--- config.mk ---
export PLATFORM = asap7
export DESIGN_NAME = motoro3_step_sequencer
export DESIGN_NICKNAME = d
export VERILOG_FILES = /design/src/rtl/motoro3_step_sequencer.sv
export SDC_FILE = /design/constraint.sdc
export NUM_CORES = 1
export LEC_CHECK = 0
export BUFFER_PORTS_ARGS = -buffer_cell BUFx2_ASAP7_75t_R
export CORE_UTILIZATION = 50
export CORNER = WC
export CTS_CLUSTER_SIZE = 20
export DETAILED_ROUTE_END_ITERATION = 10
export GPL_TIMING_DRIVEN = 0
export PLACE_DENSITY = 0.78
export SYNTH_ARGS = -nofsm -noshare
export SYNTH_HDL_FRONTEND = slang
export SYNTH_SLANG_ARGS = --single-unit
--- constraint.sdc ---
# times in ps, capacitances in fF
create_clock -name clk -period 2830 [get_ports clk]
set_input_delay 566 -clock clk [delete_from_list [all_inputs] [get_ports clk]]
set_output_delay 566 -clock clk [all_outputs]
set_load 0.5 [all_outputs]
--- src/rtl/motoro3_step_sequencer.sv ---
// motoro3_step_sequencer
// Commutation timing source for one motor. It produces the six-step
// commutation index, the per-segment timebase counter with its
// last/second-to-last flags, and the PWM split index within a step. These
// feed the three phase line generators.
//
// Ports
//   clk                   system clock (10 MHz)
//   nRst                  asynchronous active-low reset
//   m3r_enable            run request (level)
//   m3r_dir               1 = forward (step+1), 0 = reverse (step-1)
//   m3r_stepCNT_speedSET  segment length in clocks (values below SPEED_MIN are raised to it)
//   m3r_stepSplitMax      segments per step minus 1
//   m3cnt                 segment timebase counter
//   m3cntLast1            high on the last clock of a segment
//   m3cntLast2            high on the second-to-last clock of a segment
//   m3LpwmSplitStep       split index within the current step
//   lgStep                commutation index, or STEP_IDLE when not running
//   stepTick              one-clock pulse when lgStep moves between running steps
//   running               high in RUN and STOPPING
//
// state    | meaning
// ---------+--------------------------------------------------------------
// IDLE     | outputs idle, waiting for m3r_enable
// START    | first clock of step 0, segment length and split count latched
// RUN      | counting segments, advancing split and step at boundaries
// STOPPING | one clock of idle outputs with running still high
module motoro3_step_sequencer #(
  parameter int STEP_MAX  = 5,
  parameter int STEP_IDLE = 15,
  parameter int SPEED_MIN = 2
) (
  input  logic        clk,
  input  logic        nRst,
  input  logic        m3r_enable,
  input  logic        m3r_dir,
  input  logic [24:0] m3r_stepCNT_speedSET,
  input  logic [1:0]  m3r_stepSplitMax,
  output logic [24:0] m3cnt,
  output logic        m3cntLast1,
  output logic        m3cntLast2,
  output logic [1:0]  m3LpwmSplitStep,
  output logic [3:0]  lgStep,
  output logic        stepTick,
  output logic        running
);

  typedef enum logic [1:0] {
    S_IDLE,
    S_START,
    S_RUN,
    S_STOPPING
  } state_t;

  localparam logic [24:0] SPEED_MIN_W = 25'(SPEED_MIN);
  localparam logic [3:0]  STEP_MAX_W  = 4'(STEP_MAX);
  localparam logic [3:0]  STEP_IDLE_W = 4'(STEP_IDLE);

  state_t      state_q, state_d;
  logic [24:0] len_q, len_d;
  logic [1:0]  smax_q, smax_d;
  logic [24:0] cnt_d;
  logic [1:0]  split_d;
  logic [3:0]  step_d;
  logic        tick_d;
  logic        last1_d, last2_d, running_d;
  logic [24:0] len_sat;
  logic        boundary;
  logic        counting_d;

  assign len_sat  = (m3r_stepCNT_speedSET < SPEED_MIN_W) ? SPEED_MIN_W : m3r_stepCNT_speedSET;
  assign boundary = (m3cnt == len_q - 25'd1);

  always_comb begin
    state_d = state_q;
    len_d   = len_q;
    smax_d  = smax_q;
    cnt_d   = m3cnt;
    split_d = m3LpwmSplitStep;
    step_d  = lgStep;
    tick_d  = 1'b0;

    case (state_q)
      S_IDLE: begin
        cnt_d   = 25'd0;
        split_d = 2'd0;
        step_d  = STEP_IDLE_W;
        if (m3r_enable) begin
          state_d = S_START;
          len_d   = len_sat;
          smax_d  = m3r_stepSplitMax;
          step_d  = 4'd0;
        end
      end

      S_START, S_RUN: begin
        // START shows cnt=0 of the first segment; len >= 2 so it is never a boundary.
        state_d = S_RUN;
        if (boundary) begin
          cnt_d  = 25'd0;
          len_d  = len_sat;
          smax_d = m3r_stepSplitMax;
          // A stop request is cancelled by re-enabling, so the enable level
          // seen at the boundary decides whether the run continues.
          if (!m3r_enable) begin
            state_d = S_STOPPING;
            split_d = 2'd0;
            step_d  = STEP_IDLE_W;
          end else if (m3LpwmSplitStep < smax_q) begin
            split_d = m3LpwmSplitStep + 2'd1;
          end else begin
            split_d = 2'd0;
            tick_d  = 1'b1;
            if (m3r_dir)
              step_d = (lgStep == STEP_MAX_W) ? 4'd0 : lgStep + 4'd1;
            else
              step_d = (lgStep == 4'd0) ? STEP_MAX_W : lgStep - 4'd1;
          end
        end else begin
          cnt_d = m3cnt + 25'd1;
        end
      end

      S_STOPPING: begin
        state_d = S_IDLE;
        cnt_d   = 25'd0;
        split_d = 2'd0;
        step_d  = STEP_IDLE_W;
      end

      default: begin
        state_d = S_IDLE;
        cnt_d   = 25'd0;
        split_d = 2'd0;
        step_d  = STEP_IDLE_W;
      end
    endcase

    // Flags are computed against the next count and length so they line up
    // with the m3cnt value they describe.
    counting_d = (state_d == S_START) || (state_d == S_RUN);
    last1_d    = counting_d && (cnt_d == len_d - 25'd1);
    last2_d    = counting_d && (cnt_d == len_d - 25'd2);
    running_d  = (state_d == S_RUN) || (state_d == S_STOPPING);
  end

  always_ff @(posedge clk or negedge nRst) begin
    if (!nRst) begin
      state_q <= S_IDLE;
    end else begin
      state_q <= state_d;
    end
  end

  always_ff @(posedge clk or negedge nRst) begin
    if (!nRst) begin
      len_q           <= SPEED_MIN_W;
      smax_q          <= 2'd0;
      m3cnt           <= 25'd0;
      m3cntLast1      <= 1'b0;
      m3cntLast2      <= 1'b0;
      m3LpwmSplitStep <= 2'd0;
      lgStep          <= STEP_IDLE_W;
      stepTick        <= 1'b0;
      running         <= 1'b0;
    end else begin
      len_q           <= len_d;
      smax_q          <= smax_d;
      m3cnt           <= cnt_d;
      m3cntLast1      <= last1_d;
      m3cntLast2      <= last2_d;
      m3LpwmSplitStep <= split_d;
      lgStep          <= step_d;
      stepTick        <= tick_d;
      running         <= running_d;
    end
  end

endmodule
==> flow_summary.ini, run 1 <==
[sta]
slew_headroom_pct = 63.1
rsz0062_at_grt = no
final_max_slew_viol_count = 0
hold_ws_ps = 105
hold_violations = 0
fin_tns_setup_ps = 0
fin_crit_ps = 1242
fin_skew_ps = 6.96
finalCritPeriodShare_pct = 43.9
max_freq_mhz = 805
setup_slack_ps = 1588
tightest_slew_ps = 118
setup_viol = 0

[clock_network]
h-tree-depth = 3
post_cts_resized = 0
numCtsBuffers = 9
post-cts-setup-buffers = 0
clk_pin_slew_ps = 34
cts_tree = built
cts_buffer_depth = 2
cts.sinks = 63
cts-hold-fix-buffers = 0
root_buffer = BUFx4
clk_latency_ps = 92

[logic_synthesis]
postSynthAreaPerCell_um2 = 0.124
synth_cells = 867
ys_ff_latch = 63
synth_area_um2 = 107
yosys.area.top_type = DFFASRHQNx1
synth_warnings = 1
synth_top_cell_area_share_pct = 22.3
ys.flop_type = DFFASRHQNx1
synth_area_leaders = DFFASRHQNx1, XNOR2x2, OR3x1
synth.distinct_cells = 46
async_flop_share_pct = 100
yosysSeqAreaShare_pct = 22.3

[global_routing]
track_usage_pct = 11.7
gr-total-overflow = 0
first_global_vias = 7729
grt_first_pass_wirelength_um = 4110
grt_max_degree = 28

[drt]
first_pass_iters = 4
dr_wl_m4_um = 371
m2Wirelength_um = 903
wl_m3_um = 1390
vias = 9020
post_drt_via_cell_ratio = 8.07
detail-route-antenna-nets = 0
route.detailed.drc = 0
drt_iter0_drc = 287
routedWlPerCell_um = 2.47
wl_um = 2760

[power_and_ir_drop]
p_sw_mw = 0.105
swShare_pct = 47.3
p_leak_nw = 1260
p_total_mw = 0.221
clkPwrFrac_pct = 7.3
power_density_nw_per_um2 = 1840
combPwrFrac_pct = 78.5
pwr-share-seq_pct = 14.3
p_int_mw = 0.115
ir_drop_v = 0.000629

[critical_path]
worstSetupStartpointType = input port
cp.arrival_ps = 1303
worstReg2RegStart = len_q[10]
crit_fanout = 9
startpoint = m3r_stepCNT_speedSET[21]
critical_path_required_ps = 2891
worstSetupEndpointType = flop
worst-setup-path-type = input port to flop

[die]
dieArea_um2 = 277
die_w_um = 16.6
start_util_pct = 51.4
core_um2 = 209
fp.dieH_um = 16.6
pin_count = 66
num_rows = 53

[placed_design]
dpl.hpwl_um = 2250
place_ws_ps = 1490
place_congestion = 0.650
io_buffers = 65

[layout]
nNetsFinal = 1038
drive_gt1_share_pct = 38.6
area_delta_synth_final_pct = 12.1
diodes = 0

[hold_path]
min_from = lgStep[3]
min_path_type = flop to flop

[outcome]
status = finished clean

[job]
drv_cap = 0
==> registers in the layout, indices dropped and copies added, names as in the netlist <==
name             flops
m3cntLast2           1
len_q               25
state_q              1
m3cntLast1           1
m3cnt               25
smax_q               2
running              1
stepTick             1
m3LpwmSplitStep      2
lgStep               4
==> metrics by stage <==
stage               instance area [µm²]  cells  utilization (%)
CTS                                 120   1118             57.6
global route                        120   1118             57.6
finish                              120   1118             57.6
floorplan                           110    929                -
detailed placement                  118   1102             56.7
global placement                    118   1100             56.4
==> worst max-delay path, stage by stage <==
cell	delay, ps
BUFx2	26
OR4x1	67
OR5x1	74
OR5x1	88
OAI21x1	32
INVx1	17
AND3x1	32
OR5x1	71
BUFx6f	39
OR2x2	36
BUFx2	43
OR3x1	50
XNOR2x2	45
AND5x1	62
AND4x2	54
==> synthesized netlist by cell type, drive strengths merged, types with 2 or more instances <==
master	n
AOI221	4
AOI211	6
NOR3	3
AND3	52
DFFASRHQN	63
OAI21	24
AND5	18
AO21	31
AOI21	11
NAND2	57
AO31	2
AO221	3
XOR2	41
OR3	79
BUF	82
AND4	45
OR2	17
NAND3	7
OR4	42
NOR2	20
AO211	4
OR5	15
INV	73
AND2	27
OA21	28
XNOR2	74
AO32	11
OA31	2
OA211	20
==> worst paths after layout <==
path	slack, ps	end	depth (start not counted)
max in group asynchronous	2218	len_q[19]	3
min in group asynchronous	472	len_q[3]	1
setup reg to reg	1669	m3cntLast2	17
hold / removal	105	lgStep[3]	1
hold reg to reg	105	lgStep[3]	1
setup / recovery	1588	m3cntLast1	15
==> per-layer routing <==
layer	track usage, %	part of all wire (%)	vias up
M6	0	0	0
M2	27.1	33	4850
M1	-	-	3304
M5	2.99	3.4	0
M4	2.26	13	88
M3	24.5	50	778
M7	0	0	-
==> layout by cell type, fill, tap and decap left out, types with 20 or more instances in the layout <==
master / instances
AND2x2: 27
AND3x1: 51
AND4x1: 43
AO21x1: 31
BUFx2: 125
DFFASRHQNx1: 63
INVx1: 71
NAND2x1: 55
OA211x2: 20
OA21x2: 28
OAI21x1: 24
OR3x1: 79
OR4x1: 42
TIEHIx1: 63
XNOR2x2: 73
XOR2x2: 41
==> logic make-up after synthesis <==
kind of cell,count (synthesis),synth area share (%)
buffers and inverters,155,9.26
and+or+nand+nor,382,34.3
other,1,0.0408
DFF,63,22.3
AOI/OAI and AO/OA,150,16.8
xor gates and xnor gates,115,17.2
adders and majority gates,1,0.122
==> power groups by stage <==
stage	sequential, mW	clock (mW)	combinational, mW
floorplan	0.0308	0	0.147
global placement	0.0318	0	0.170
detailed placement	0.0319	0	0.171
CTS	0.0314	0.0161	0.171
global route	0.0318	0.0168	0.179
finish	0.0316	0.0161	0.174
==> final cells by class <==
type / count / area (µm²)
Fill cell: 1140 / 88.5
Tap cell: 106 / 3.09
Buffer: 82 / 6.69
Tie cell: 63 / 2.76
Timing Repair Buffer: 67 / 5.34
Clock inverter: 4 / 0.321
Multi-Input combinational cell: 648 / 73.4
Clock buffer: 12 / 1.47
Inverter: 73 / 3.24
Sequential cell: 63 / 23.9
Note: power is estimated with default switching activity, not from simulation.
==> run 2, diff against run 1 <==
--- a/config.mk
+++ b/config.mk
@@ -11,7 +11,7 @@
 export CTS_CLUSTER_SIZE = 20
 export DETAILED_ROUTE_END_ITERATION = 10
 export GPL_TIMING_DRIVEN = 0
-export PLACE_DENSITY = 0.78
+export PLACE_DENSITY = 0.81
 export SYNTH_ARGS = -nofsm -noshare
 export SYNTH_HDL_FRONTEND = slang
 export SYNTH_SLANG_ARGS = --single-unit
==> constraint.sdc (replaced) <==
# times in ps, capacitances in fF
create_clock -name clk -period 1135 [get_ports clk]
set_input_delay 227 -clock clk [delete_from_list [all_inputs] [get_ports clk]]
set_output_delay 227 -clock clk [all_outputs]
set_load 0.5 [all_outputs]
==> flow_summary.ini, run 2 (synthesized netlist as in run 1, its figures left out) <==
[critical_path]
cp_cell_sequence = BUFx4f, AND4x2, AND4x2, BUFx2, AND3x1, OA211x2, AND5x1, BUFx3, AND4x1, BUFx3, NOR2x1, BUFx3, AO21x1, BUFx3, OR5x1, OR5x1, XNOR2x2, AND5x1, AND4x2
worstSetupEndpointType = flop
worst-setup-path-type = flop to flop
timing.rr.end = m3cntLast2
worstSetupStartpointType = flop
cp_common_cell = BUFx3
crit_fanout = 10
critical_path_required_ps = 1203
cp.arrival_ps = 1193
worstReg2RegStart = len_q[8]
ff2ff_path_depth = 19
startpoint = len_q[8]
max_stage_delay_ps = 90
crit_slowest_cell = DFFASRHQNx1
r2r_slack_ps = 10

[placed_design]
dpl.hpwl_um = 2250
io_buffers = 65
place_congestion = 0.647
placed_cells = 1102

[layout]
layout_commonest_cell = BUFx2
fin_util_pct = 57.9
seqCellArea_um2 = 23.9
final_cell_mix = BUFx2, OR3x1, XNOR2x2, INVx1
diodes = 0
reg.largest.list = len_q (25), m3cnt (25), lgStep (4)
drive_gt1_share_pct = 39.4
final_cells = 1125
area_delta_synth_final_pct = 12.7
nFillCells = 1107
multi_input_area_um2 = 73.4
nNetsFinal = 1045

[sta]
finalCritPeriodShare_pct = 99.1
fin_skew_ps = 7.72
hold_ws_ps = 105
fin_crit_ps = 1125
fin_tns_setup_ps = 0
final_max_slew_viol_count = 0
hold_violations = 0
slew_headroom_pct = 62.2
max_freq_mhz = 889
setup_viol = 0
tightest_slew_ps = 121

[clock_network]
clk_latency_ps = 97
cts_tree = built
cts_buffer_depth = 2
h-tree-depth = 3
cts.sinks = 63
root_buffer = BUFx4
clk_pin_slew_ps = 38
numCtsBuffers = 9

[global_routing]
first_global_vias = 7825
grt_first_pass_wirelength_um = 4130
track_usage_pct = 11.8
grt_max_degree = 29
gr-total-overflow = 0

[drt]
detail-route-antenna-nets = 0
routedWlPerCell_um = 2.46
vias = 9062
post_drt_via_cell_ratio = 8.06
first_pass_iters = 6
route.detailed.drc = 0
wl_um = 2770
drt_iter0_drc = 194

[die]
dieArea_um2 = 277
fp.dieH_um = 16.6
core_um2 = 209
pin_count = 66
start_util_pct = 51.4
die_w_um = 16.6
num_rows = 53

[power_and_ir_drop]
p_total_mw = 0.550
ir_drop_v = 0.00148
power_density_nw_per_um2 = 4550
p_leak_nw = 1270

[hold_path]
hold_end = smax_q[0]
holdPathStages = 2
min_from = smax_q[0]
min_path_type = flop to flop

[outcome]
status = finished clean

[job]
drv_cap = 0
[run 2: changes by cell type in the layout (fill, tap and decap cells not counted), sizes merged]
cell and delta:
BUF +4, CKINVDC +1, INV +2
[run 2: routing by layer]
layer	GRT usage (%)	share of wire, %	wire (µm)	vias up
M7	0	0	0	-
M6	0	0	0	0
M5	3.34	3.6	100	0
M4	2.23	13	370	88
M3	24.5	50	1400	748
M2	27.3	33	904	4908
M1	-	-	-	3318
[run 2: area by class of cell]
cell class / instances / share of cell area [%]
tap: 106 / 2.56
timing repair buffer: 74 / 4.90
clock buffer: 9 / 0.760
inverter: 73 / 2.68
multi-input combinational: 648 / 60.8
clock inverter: 7 / 0.736
sequential: 63 / 19.8
buffer: 82 / 5.56
tie: 63 / 2.28
[run 2: through the flow]
stage	setup WS (ps)	area, µm²
5_1_grt	-1.12	121
3_3_place_gp	-11.3	118
6_report	9.71	121
3_5_place_dp	-12.6	118
4_1_cts	0.144	120
2_1_floorplan	78.5	110
[run 2: worst max-delay path by stage]
stage and to:
3_3_place_gp m3cntLast2, 2_1_floorplan m3cntLast2, 3_5_place_dp m3cntLast2, 5_1_grt m3cntLast2, 6_report m3cntLast2, 4_1_cts m3cntLast2
[run 2: timing repair]
item / 4_1_cts / 5_1_grt
hold buffers: 0 / 0
pin swaps: 1 / 5
setup buffers: 2 / 5
gates resized for setup: 2 / 3
endpoints found under the setup margin: 2 / 2
[run 2: worst max-delay path, delay by kind of cell, from the launching register on]
| kind | cells | cell delay [ps] |
|---|---|---|
| simple gates | 10 | 612 |
| buf+inv | 6 | 256 |
| flops | 1 | 90 |
| compound gates | 2 | 84 |
| xor+xnor | 1 | 46 |
[run 2: where the power goes]
part	total, mW	switching (mW)	leakage (nW)	internal [mW]
clock	0.0371	0.0229	26.3	0.0141
combinational	0.436	0.230	1110	0.205
sequential	0.0764	0.0120	137	0.0642
total	0.550	0.265	1270	0.284
